**src/rtl/pwm_multi.sv**
```systemverilog
// pwm_multi: multi-channel PWM generator for the LED bank.
// One shared period counter feeds CHANNELS duty comparators. Edge-aligned
// (sawtooth) or center-aligned (up/down) counting. Top, duty and mode are
// double-buffered: writes land in pending registers and are copied to the
// active set at each period boundary, or continuously while idle.
//
// Ports:
//   clkl        system clock, rising edge
//   rst         synchronous reset, active low
//   en          run enable; low returns to IDLE and abandons the period
//   center      0 edge-aligned, 1 center-aligned (taken at a boundary)
//   top_wr      strobe: top_data -> pending top
//   top_data    new counter top value
//   duty_wr     strobe: duty_data -> pending duty[duty_ch]
//   duty_ch     target channel; values >= CHANNELS are ignored
//   duty_data   new duty value
//   signal      registered PWM outputs
//   period_end  registered pulse in the first output cycle of each period
//   dir         registered counting direction (1 = counting down)
module pwm_multi #(
    parameter int unsigned WIDTH       = 8,
    parameter int unsigned CHANNELS    = 8,
    parameter int unsigned CH_W        = 3,
    parameter int unsigned DEFAULT_TOP = 255
) (
    input  logic                clkl,
    input  logic                rst,
    input  logic                en,
    input  logic                center,
    input  logic                top_wr,
    input  logic [WIDTH-1:0]    top_data,
    input  logic                duty_wr,
    input  logic [CH_W-1:0]     duty_ch,
    input  logic [WIDTH-1:0]    duty_data,
    output logic [CHANNELS-1:0] signal,
    output logic                period_end,
    output logic                dir
);

    localparam logic [1:0] IDLE = 2'd0;
    localparam logic [1:0] UP   = 2'd1;
    localparam logic [1:0] DOWN = 2'd2;

    logic [1:0]                     state_q, state_d;
    logic [WIDTH-1:0]               cnt_q, cnt_d;
    logic [WIDTH-1:0]               top_act_q, top_act_d;
    logic [WIDTH-1:0]               top_pend_q, top_pend_d;
    logic [CHANNELS-1:0][WIDTH-1:0] duty_act_q, duty_act_d;
    logic [CHANNELS-1:0][WIDTH-1:0] duty_pend_q, duty_pend_d;
    logic                           mode_act_q, mode_act_d;
    logic [CHANNELS-1:0]            signal_q, signal_d;
    logic                           period_end_q, period_end_d;
    logic                           dir_q, dir_d;

    logic                           boundary_c;
    logic                           run_c;
    logic [WIDTH-1:0]               top_eff_c;
    logic                           mode_eff_c;

    // A new period starts whenever the running counter sits at zero.
    assign boundary_c = (state_q != IDLE) && (cnt_q == '0);
    assign run_c      = en && (state_q != IDLE);

    // The boundary cycle already steers the counter with the incoming
    // period's top and mode, so the new period has its full length.
    assign top_eff_c  = boundary_c ? top_pend_q : top_act_q;
    assign mode_eff_c = boundary_c ? center     : mode_act_q;

    // Pending registers take strobes; active registers reload from pending.
    always_comb begin
        top_pend_d  = top_pend_q;
        duty_pend_d = duty_pend_q;
        top_act_d   = top_act_q;
        duty_act_d  = duty_act_q;
        mode_act_d  = mode_act_q;

        if (top_wr) begin
            top_pend_d = top_data;
        end
        for (int i = 0; i < int'(CHANNELS); i++) begin
            if (duty_wr && (duty_ch == CH_W'(i))) begin
                duty_pend_d[i] = duty_data;
            end
        end

        if ((state_q == IDLE) || boundary_c) begin
            top_act_d  = top_pend_q;
            duty_act_d = duty_pend_q;
            mode_act_d = center;
        end
    end

    // Period counter and direction state machine.
    always_comb begin
        state_d = state_q;
        cnt_d   = cnt_q;

        case (state_q)
            IDLE: begin
                cnt_d = '0;
                if (en) begin
                    state_d = UP;
                end
            end
            UP: begin
                if (cnt_q >= top_eff_c) begin
                    if (mode_eff_c && (top_eff_c != '0)) begin
                        state_d = DOWN;
                        cnt_d   = top_eff_c - WIDTH'(1);
                    end else begin
                        cnt_d = '0;
                    end
                end else begin
                    cnt_d = cnt_q + WIDTH'(1);
                end
            end
            DOWN: begin
                if (cnt_q == '0) begin
                    state_d = UP;
                    // A zero top for the next period keeps the counter parked at 0.
                    cnt_d   = (top_eff_c == '0) ? '0 : WIDTH'(1);
                end else begin
                    cnt_d = cnt_q - WIDTH'(1);
                end
            end
            default: begin
                state_d = IDLE;
                cnt_d   = '0;
            end
        endcase

        if (!en) begin
            state_d = IDLE;
            cnt_d   = '0;
        end
    end

    // Output stage; a falling enable forces idle outputs on the next cycle.
    always_comb begin
        signal_d     = '0;
        period_end_d = 1'b0;
        dir_d        = 1'b0;
        if (run_c) begin
            for (int i = 0; i < int'(CHANNELS); i++) begin
                signal_d[i] = (cnt_q < duty_act_q[i]);
            end
            period_end_d = boundary_c;
            dir_d        = (state_q == DOWN);
        end
    end

    always_ff @(posedge clkl) begin
        if (!rst) begin
            state_q      <= IDLE;
            cnt_q        <= '0;
            top_act_q    <= WIDTH'(DEFAULT_TOP);
            top_pend_q   <= WIDTH'(DEFAULT_TOP);
            duty_act_q   <= '0;
            duty_pend_q  <= '0;
            mode_act_q   <= 1'b0;
            signal_q     <= '0;
            period_end_q <= 1'b0;
            dir_q        <= 1'b0;
        end else begin
            state_q      <= state_d;
            cnt_q        <= cnt_d;
            top_act_q    <= top_act_d;
            top_pend_q   <= top_pend_d;
            duty_act_q   <= duty_act_d;
            duty_pend_q  <= duty_pend_d;
            mode_act_q   <= mode_act_d;
            signal_q     <= signal_d;
            period_end_q <= period_end_d;
            dir_q        <= dir_d;
        end
    end

    assign signal     = signal_q;
    assign period_end = period_end_q;
    assign dir        = dir_q;

endmodule

```
**config.mk**
```make
export PLATFORM = ihp-sg13g2
export DESIGN_NAME = pwm_multi
export DESIGN_NICKNAME = d
export VERILOG_FILES = /design/src/rtl/pwm_multi.sv
export SDC_FILE = /design/constraint.sdc
export NUM_CORES = 1
export LEC_CHECK = 0
export BUFFER_PORTS_ARGS = -buffer_cell sg13g2_buf_4
export CORE_MARGIN = 20
export CORE_UTILIZATION = 55
export CTS_CLUSTER_DIAMETER = 120
export DETAILED_ROUTE_END_ITERATION = 6
export GPL_ROUTABILITY_DRIVEN = 0
export PLACE_DENSITY = 0.83
export SYNTH_ARGS = -nofsm -noshare
export SYNTH_HDL_FRONTEND = slang
export SYNTH_SLANG_ARGS = --single-unit
```
**constraint.sdc**
```tcl
create_clock -name clkl -period 2.3 [get_ports clkl]
set_input_delay 0.115 -clock clkl [delete_from_list [all_inputs] [get_ports clkl]]
set_output_delay 0.115 -clock clkl [all_outputs]
set_load 0.01 [all_outputs]
```
==> summary.txt, run 1 <==
Outcome
  – Status: finished with violations
  – Violated checks: max-fanout violations

Placed design
  – Port Buffer Count: 34
  – Cells after DPL: 1,101
  – Detailed Place HPWL: 21.0 mm
  – Dpl ws: 0.305 ns

STA
  – RSZ-0062 raised after global routing: false
  – Max-fanout violation count: 1
  – Final hold vios: 0
  – Final worst slack: 0.227 ns
  – Clock skew: 0.00713 ns
  – Worst slew margin: 75.5%
  – Minimum clock period: 2.07 ns
  – Pins Over Slew Limit: 0
  – F_max: 0.482 GHz
  – Fin Hold WS: 0.0451 ns
  – Final setup violation count: 0
  – Actual slew at the worst max-slew pin: 0.614 ns
  – Tcrit/Tclk final: 90.2%
  – Setup TNS Final: 0 ns

Logic synthesis
  – Mapped cell area: 16,100 um^2
  – YS warnings: 1
  – Ys flop type: dfrbpq_1
  – Yosys cell types: 35
  – Register area share after synthesis: 50.1%
  – Synthesized flop and latch total: 165
  – Mean post-synth cell area: 17.6 um^2
  – Post-Synthesis Cells: 917

Route
  – Drt drc: 0
  – Avg WL per Cell: 24.6 um
  – Metal4 WL: 968 um
  – DRT iter0 DRCs: 360
  – Metal2 WL: 15.3 mm
  – Drt pass-1 iters: 4
  – Metal3 wire length: 12.3 mm
  – Post-DR vias/cell: 5.78
  – Drt total wl: 28.7 mm
  – Via count: 6,748
  – Final ANT Viol Nets: 0

Setup path
  – Startpoint Class: flop
  – Required time of the worst setup path: 2.55 ns
  – Crit Path Class: flop to flop
  – Worst setup EP type: flop
  – Worst-path maximum fanout: 8
  – Data arrival, critical path: 2.32 ns

Clock tree
  – Clock latency on the worst-skew pair: 0.37 ns
  – TritonCTS Buffers: 49
  – Post-CTS Resized: 0
  – Worst-path clk slew: 0.03 ns
  – CTS Root Cell: buf_8
  – Clock sink total: 165
  – Clock tree from TritonCTS: done
  – Bufs on Longest Clock Path: 3
  – CTS H-tree lvls: 5

Floorplanning
  – Die X: 211 um
  – Core footprint: 28,400 um^2
  – Rows: 44
  – Die Footprint: 44,600 um^2
  – Starting Density: 56.8%
  – Tapcell Cnt: 0
  – Top-Level Pins: 35
  – Die Y: 211 um

Global routing
  – Total track usage: 8.76%
  – Initial antenna violation count: 0
  – GRT overflow: 0
  – First-pass GRT wire length: 45.8 mm
  – Largest net degree at the start of global routing: 17
  – Vias in the first global route: 6,916

Power
  – Maximum VDD drop: 7690 uV
  – Pleak: 692 nW
  – Pwr/cell area: 376 nW/um^2

Final layout
  – Share of layout cells above drive strength 1: 8.05%
  – Ant diodes: 0
  – Final cell count without fillers: 1,167
  – Area Overhead vs Synth: 20.1%
  – Nets: 1,189
  – Final core utilization: 68.2%

Job
  – Max cap viols: 0

Hold path
  – HP Class: primary input to flop
-- stage by stage --
step                      area (um^2)  power [W]
after detailed placement        17700    0.00426
after floorplan                 17300    0.00419
after global placement          17700    0.00426
after CTS                       19400    0.00731
after global routing            19400    0.00749
final                           19400    0.00729
-- worst max-delay path: stages, from the launching register on --
cell      delay, ns
dfrbpq_1       0.25
or4_1          0.30
nor3_2         0.27
buf_1          0.20
a221oi_1       0.12
nor4_2         0.32
nand2_2        0.21
a221oi_1       0.19
a21oi_1        0.09
-- area by class of cell --
type	instances	area [um^2]
Sequential cell	165	8080
Multi-Input combinational cell	649	7240
Clock buffer	49	1500
Fill cell	1311	9040
Tie cell	165	1200
Timing Repair Buffer	116	1230
Inverter	18	98.0
Clock inverter	5	27.2
-- where the power goes --
group	switching, W	internal [W]
sequential	0.0000318	0.00393
clock	0.000968	0.00207
combinational	0.000157	0.000135
-- path summary, 6_finish.rpt --
check / end / start / slack (ns) / depth (start not counted)
setup / recovery: cnt_q[2]$_SDFF_PN0_ / cnt_q[0]$_SDFF_PN0_ / 0.23 / 8
hold / removal: duty_pend_q[48]$_SDFFE_PN0P_ / duty_data[0] / 0.05 / 3
setup reg to reg: cnt_q[2]$_SDFF_PN0_ / cnt_q[0]$_SDFF_PN0_ / 0.23 / 8
hold reg to reg: signal[7]$_SDFF_PN0_ / duty_act_q[63]$_SDFFE_PN0P_ / 0.33 / 2
-- Yosys cell counts (8+ instances only) --
| library cell | instances | share of area (%) |
|---|---|---|
| a21oi_1 | 33 | 1.9 |
| a221oi_1 | 21 | 1.9 |
| and2_1 | 148 | 8.3 |
| buf_1 | 70 | 3.1 |
| buf_2 | 8 | 0.45 |
| dfrbpq_1 | 165 | 50 |
| inv_1 | 18 | 0.61 |
| mux2_1 | 132 | 15 |
| nand2_1 | 58 | 2.6 |
| nand2b_1 | 41 | 2.3 |
| nand3_1 | 28 | 1.6 |
| nor2_1 | 32 | 1.4 |
| nor2b_1 | 23 | 1.3 |
| nor3_1 | 16 | 0.90 |
| o21ai_1 | 61 | 3.4 |
-- flip-flops by register name, indices dropped and copies added, names as in the netlist, 2 cells and up --
name,count
state_q,2
top_act_q,8
signal,8
top_pend_q,8
duty_pend_q,64
cnt_q,8
duty_act_q,64
-- repair_timing --
action	4_1_cts	5_1_grt
hold endpoints to repair	11	0
hold buffers	12	0
setup buffers	0	0
-- cells by family (layout without fill, tap and decap cells) --
family,after synthesis,count (layout),synth area share [%]
buffers and inverters,102,188,4.99
AO/OA/AOI/OAI,127,127,8.07
AND/OR/NAND/NOR,378,378,20.9
flip-flops,165,165,50.1
XOR/XNOR,12,12,1.08
other,1,165,0.0450
multiplexers,132,132,14.8
-- layer usage --
layer | share of wire, % | global-route usage [%] | up-vias
Metal1 | - | - | 3573
Metal2 | 54 | 22.3 | 2984
Metal3 | 43 | 13.6 | 181
Metal4 | 3.4 | 0.0793 | 10
Metal5 | 0.33 | 0.0389 | -
-- cell usage in the layout (no fill, tap or decap), drive strengths merged, types with 23 or more instances in the layout --
| cell | netlist | final |
|---|---|---|
| o21ai | 61 | 61 |
| nor2b | 23 | 23 |
| inv | 18 | 23 |
| nand2 | 59 | 59 |
| tiehi | 1 | 165 |
| and2 | 148 | 148 |
| buf | 84 | 153 |
| nand3 | 28 | 28 |
| a21oi | 34 | 34 |
| nor2 | 32 | 32 |
| dfrbpq | 165 | 165 |
| mux2 | 132 | 132 |
| nand2b | 41 | 41 |
Note: power is estimated with default switching activity, not from simulation.
==> run 2, diff against run 1 <==
PLACE_DENSITY = 0.75   (was 0.83)
==> summary.txt, run 2 (synthesis gave the netlist of run 1 again) <==
Outcome
  – Status: finished with violations
  – Violated checks: max-fanout violations

Power
  – Combinational power share: 4.1% (about the same)
  – Pint: 0.00614 W (about the same)
  – Net Switching: 0.00114 W (-1.3%)
  – Pleak: 690 nW (-0.30%)
  – Reg power frac: 54.4% (about the same)
  – Clock power share: 41.5% (-0.2 points)
  – Pwr/cell area: 375 nW/um^2 (-0.37%)
  – Net Sw Frac: 15.7% (-0.18 points)
  – Maximum VDD drop: 17,600 uV (+130%)

Floorplanning
  – Starting Density: 56.8% (unchanged)
  – Rows: 44 (unchanged)
  – Die Footprint: 44,600 um^2 (unchanged)
  – Top-Level Pins: 35 (unchanged)
  – Die X: 211 um (unchanged)
  – Die Y: 211 um (unchanged)
  – Core footprint: 28,400 um^2 (unchanged)
  – Tapcell Cnt: 0 (unchanged)

Final layout
  – Final cell count without fillers: 1,170 (+0.26%)
  – Largest regs: duty_act_q x64, duty_pend_q x64
  – Area Overhead vs Synth: 20.3%
  – Final core utilization: 68.3% (+0.13 points)
  – Most frequent cells in the layout: dfrbpq_1, tiehi, and2_1
  – Nets: 1,192 (+0.25%)
  – Ant diodes: 0 (unchanged)
  – Share of layout cells above drive strength 1: 7.95% (-0.11 points)

Setup path
  – Required time of the worst setup path: 2.55 ns (about the same)
  – Worst Setup SP: cnt_q[1]$_SDFF_PN0_
  – FF-to-FF setup slack: 0.23 ns (about the same)
  – Reg2reg path depth: 9 (+1)
  – Worst-path maximum fanout: 8 (unchanged)
  – RR Endpoint: cnt_q[2]$_SDFF_PN0_
  – CP endpoint: cnt_q[2]$_SDFF_PN0_
  – Crit Path Class: flop to flop
  – Startpoint Class: flop
  – RR Startpoint: cnt_q[1]$_SDFF_PN0_
  – Data arrival, critical path: 2.32 ns (about the same)
  – Worst setup EP type: flop

Route
  – Drt pass-1 iters: 4 (unchanged)
  – Post-DR vias/cell: 5.65 (-2.3%)
  – Final ANT Viol Nets: 0 (unchanged)
  – Via count: 6,613 (-2.0%)
  – Drt total wl: 28.6 mm (-0.18%)
  – DRT iter0 DRCs: 291 (-19%)
  – Drt drc: 0 (unchanged)
  – Avg WL per Cell: 24.5 um (-0.44%)

Hold path
  – Hold depth: 3 (unchanged)
  – HP Class: primary input to flop

STA
  – Max-fanout violation count: 1 (unchanged)
  – Actual slew at the worst max-slew pin: 0.594 ns (-0.0195 ns)
  – F_max: 0.483 GHz (+0.23%)
  – Worst slew margin: 76.3% (+0.78 points)
  – Pins Over Slew Limit: 0 (unchanged)
  – Clock skew: 0.00801 ns (+0.000878 ns)
  – Setup TNS Final: 0 ns (unchanged)
  – Tcrit/Tclk final: 89.9% (-0.21 points)
  – Final setup violation count: 0 (unchanged)
  – Minimum clock period: 2.07 ns (-0.00477 ns)
  – RSZ-0062 raised after global routing: false
  – Final hold vios: 0 (unchanged)

Placed design
  – Port Buffer Count: 34 (unchanged)
  – Detailed Place HPWL: 21.1 mm (+0.51%)
  – Cells after DPL: 1,101 (unchanged)

Global routing
  – Vias in the first global route: 6,946 (+0.43%)
  – Total track usage: 8.73% (-0.035 points)
  – First-pass GRT wire length: 45.6 mm (-0.57%)
  – GRT overflow: 0 (unchanged)
  – Largest net degree at the start of global routing: 17 (unchanged)
  – Initial antenna violation count: 0 (unchanged)

Clock tree
  – CTS H-tree lvls: 5 (unchanged)
  – Post-CTS Setup Inserts: 0 (unchanged)
  – Bufs on Longest Clock Path: 3 (unchanged)
  – Clock latency on the worst-skew pair: 0.37 ns (about the same)
  – Clock sink total: 165 (unchanged)
  – Worst-path clk slew: 0.03 ns (about the same)
  – CTS Root Cell: buf_8
  – Clock tree from TritonCTS: done
  – TritonCTS Buffers: 49 (unchanged)

Job
  – Max cap viols: 0 (unchanged)
run 2: worst min path at each step:
stage                     slack [ns]                        start                            to
after floorplan                 0.24                  top_data[7]    top_pend_q[7]$_SDFFE_PN1P_
after CTS                       0.02                 duty_data[0]  duty_pend_q[48]$_SDFFE_PN0P_
after detailed placement        0.31                          rst     top_act_q[6]$_SDFFE_PN1P_
after global placement          0.30  duty_act_q[63]$_SDFFE_PN0P_          signal[7]$_SDFF_PN0_
final                           0.05                 duty_data[0]  duty_pend_q[48]$_SDFFE_PN0P_
after global routing            0.02                 duty_data[0]  duty_pend_q[48]$_SDFFE_PN0P_
run 2: power groups by stage:
| stage | Sequential, W | Combinational [W] | Clock [W] |
|---|---|---|---|
| after detailed placement | 0.00399 | 0.000273 | 0 |
| after floorplan | 0.00398 | 0.000208 | 0 |
| final | 0.00396 | 0.000295 | 0.00302 |
| after global routing | 0.00396 | 0.000329 | 0.00318 |
| after CTS | 0.00396 | 0.000291 | 0.00304 |
| after global placement | 0.00399 | 0.000269 | 0 |
run 2: layout make-up:
type,count,area (um^2)
fillers,1340,9000
inverters,18,98.0
multi-input cells,649,7240
tie cells,165,1200
clock inverters,5,27.2
flip-flops and latches,165,8080
repair buffers,119,1270
clock buffers,49,1500
run 2: repair_timing:
| action | 4_1_cts | 5_1_grt |
|---|---|---|
| hold endpoints to repair | 13 | 0 |
| hold buffers | 15 | 0 |
| gates resized for setup | 0 | 0 |
run 2: layer usage:
metal	global-route usage [%]	part of all wire, %	routed length [um]
Metal2	21.4	53	15000
Metal3	14.3	45	12700
Metal4	0	2.8	788
Metal5	0	0.15	43
run 2: through the flow:
stage	power, W	hold slack [ns]	worst slack, ns	area (um^2)
2_1_floorplan	0.00419	0.242	0.518	17300
3_3_place_gp	0.00426	0.305	0.380	17600
3_5_place_dp	0.00427	0.305	0.287	17600
4_1_cts	0.00730	0.0180	0.278	19400
5_1_grt	0.00747	0.0231	0.0998	19400
6_report	0.00728	0.0477	0.231	19400
run 2: worst max-delay path, cell delays in order, from the launching register on:
cell      delay [ns]
dfrbpq_1        0.22
or4_1           0.30
nor3_2          0.26
buf_1           0.19
nand4_1         0.23
a21oi_1         0.14
o21ai_1         0.18
and4_1          0.18
a221oi_1        0.15
a21oi_1         0.09
==> run 3, diff against run 2 <==
CTS_CLUSTER_DIAMETER = unset   (was 120)
PLACE_DENSITY = 0.82   (was 0.75)
==> summary.txt, run 3 (synthesis gave the netlist of run 1 again) <==
Outcome
  – Status: finished with violations
  – Violated checks: max-fanout violations

STA
  – Clock skew: 0.00673 ns (-0.00127 ns)
  – Setup TNS Final: 0 ns (unchanged)
  – RSZ-0062 raised after global routing: false
  – Max-fanout violation count: 1 (unchanged)
  – Pins Over Slew Limit: 0 (unchanged)
  – Final worst slack: 0.274 ns (+0.0423 ns)
  – Tcrit/Tclk final: 88.1% (-1.8 points)
  – Final hold vios: 0 (unchanged)
  – F_max: 0.493 GHz (+2.1%)
  – Minimum clock period: 2.03 ns (-0.0423 ns)
  – Final setup violation count: 0 (unchanged)
  – Worst slew margin: 77.2% (+0.86 points)
  – Actual slew at the worst max-slew pin: 0.573 ns (-0.0216 ns)

Clock tree
  – Bufs on Longest Clock Path: 3 (unchanged)
  – CTS Root Cell: buf_8
  – Clock sink total: 165 (unchanged)
  – Clock tree from TritonCTS: done
  – Worst-path clk slew: 0.03 ns (about the same)
  – TritonCTS Buffers: 49 (unchanged)
  – Clock latency on the worst-skew pair: 0.37 ns (about the same)
  – CTS H-tree lvls: 5 (unchanged)

Floorplanning
  – Rows: 44 (unchanged)
  – Top-Level Pins: 35 (unchanged)
  – Tapcell Cnt: 0 (unchanged)
  – Core footprint: 28,400 um^2 (unchanged)
  – Starting Density: 56.8% (unchanged)
  – Die Footprint: 44,600 um^2 (unchanged)
  – Die X: 211 um (unchanged)
  – Die Y: 211 um (unchanged)

Placed design
  – Cells after DPL: 1,099 (-0.18%)
  – Detailed Place HPWL: 21.6 mm (+2.2%)
  – Port Buffer Count: 34 (unchanged)
  – Dpl ws: 0.295 ns (+0.00831 ns)

Setup path
  – CP top delay family: simple AND/OR/NAND/NOR gates
  – CP max stage cell: nor4_2
  – Required time of the worst setup path: 2.54 ns (about the same)
  – Startpoint Class: flop
  – Crit path buf inv count: 0 (-1)
  – Crit Path Class: flop to flop
  – Worst setup EP type: flop
  – Worst stage delay on the critical path: 0.31 ns (about the same)
  – Worst Setup SP: cnt_q[0]$_SDFF_PN0_
  – Data arrival, critical path: 2.26 ns (-0.06 ns)
  – RR Startpoint: cnt_q[0]$_SDFF_PN0_
  – Worst-path maximum fanout: 8 (unchanged)
  – Cells along the critical path: or4_1 -> or3_1 -> mux2_1 -> and2_1 -> nor4_2 -> and4_1 -> a22oi_1 -> a21oi_1

Hold path
  – Worst hold start: center
  – HP Class: primary input to flop

Power
  – Maximum VDD drop: 7560 uV (-57%)
  – Pleak: 697 nW (+0.95%)
  – Pwr/cell area: 376 nW/um^2 (+0.26%)

Global routing
  – GRT overflow: 0 (unchanged)
  – Vias in the first global route: 7,012 (+0.95%)
  – First-pass GRT wire length: 47.0 mm (+3.1%)
  – Initial antenna violation count: 0 (unchanged)
  – Largest net degree at the start of global routing: 17 (unchanged)
  – Total track usage: 9.04% (+0.32 points)

Final layout
  – Ant diodes: 0 (unchanged)
  – Nets: 1,188 (-0.34%)
  – Fillers: 1,303 (-2.8%)
  – Final cell count without fillers: 1,166 (-0.34%)
  – Largest regs: duty_act_q x64, duty_pend_q x64
  – Most frequent cells in the layout: dfrbpq_1, tiehi, and2_1
  – Share of layout cells above drive strength 1: 7.98% (+0.027 points)
  – Area Overhead vs Synth: 20.1%

Route
  – Post-DR vias/cell: 5.88 (+4.1%)
  – Drt pass-1 iters: 4 (unchanged)
  – Avg WL per Cell: 25.2 um (+3.2%)
  – Metal4 WL: 1.13 mm (+44%)
  – Final ANT Viol Nets: 0 (unchanged)
  – Metal2 WL: 16.4 mm (+8.7%)
  – Drt drc: 0 (unchanged)
  – Metal3 wire length: 11.9 mm (-6.3%)
  – Via count: 6,859 (+3.7%)
  – DRT iter0 DRCs: 325 (+12%)
  – Drt total wl: 29.4 mm (+2.9%)

Job
  – Max cap viols: 0 (unchanged)
==> run 3: changes by cell type in the layout (fill, tap and decap cells not counted), sizes merged <==
cell         previous run  this run
buf                   153       151
dlygate4sd3            15        13
==> run 3: final cells by class <==
| type | instances | area (um^2) | area share, % |
|---|---|---|---|
| clock buffers | 49 | 1500 | 7.77 |
| clock inverters | 5 | 27.2 | 0.141 |
| inverters | 18 | 98.0 | 0.506 |
| multi-input cells | 649 | 7240 | 37.4 |
| flip-flops and latches | 165 | 8080 | 41.7 |
| tie cells | 165 | 1200 | 6.18 |
| repair buffers | 115 | 1220 | 6.30 |
==> run 3: report_power, final <==
group	total, W	switching, W	internal (W)
Combinational	0.000295	0.000159	0.000136
Clock	0.00302	0.000954	0.00207
Sequential	0.00396	0.0000316	0.00393
==> run 3: through the flow <==
step                util [%]  instance area, um^2  hold slack [ns]  power (W)
floorplan                  -                17300            0.242    0.00419
CTS                     68.1                19400           0.0143    0.00729
detailed placement      62.0                17600            0.312    0.00427
global route            68.1                19400          0.00252    0.00746
finish                  68.1                19400           0.0217    0.00728
global placement        62.0                17600            0.312    0.00426
==> run 3: metal layers <==
| metal | up-vias | track usage (%) | part of all wire [%] |
|---|---|---|---|
| Metal2 | 3095 | 24.3 | 56 |
| Metal4 | 2 | 0.00992 | 3.9 |
| Metal1 | 3564 | - | - |
| Metal3 | 198 | 13.2 | 41 |
| Metal5 | - | 0 | 0.020 |
==> run 3: what timing repair did <==
action / in CTS / in global routing
setup endpoints to repair: 0 / 0
gates resized for setup: 0 / 0
hold endpoints to repair: 9 / 0
hold buffers: 13 / 0
setup buffers: 0 / 0
==> run 3: path summary, 6_finish.rpt <==
kind / to / cells after the start / slack [ns]
worst max register to register: cnt_q[1]$_SDFF_PN0_ / 8 / 0.27
worst min register to register: signal[4]$_SDFF_PN0_ / 2 / 0.34
worst min-delay path: mode_act_q$_SDFFE_PN0P_ / 3 / 0.02
worst max-delay path: cnt_q[1]$_SDFF_PN0_ / 8 / 0.27
==> run 3: worst reg2reg max path, delay by kind of cell, from the launching register on <==
kind,cells,stage delay (ns)
and+or+nand+nor,5,1.27
DFF,1,0.23
AOI/OAI and AO/OA,2,0.21
muxes,1,0.18
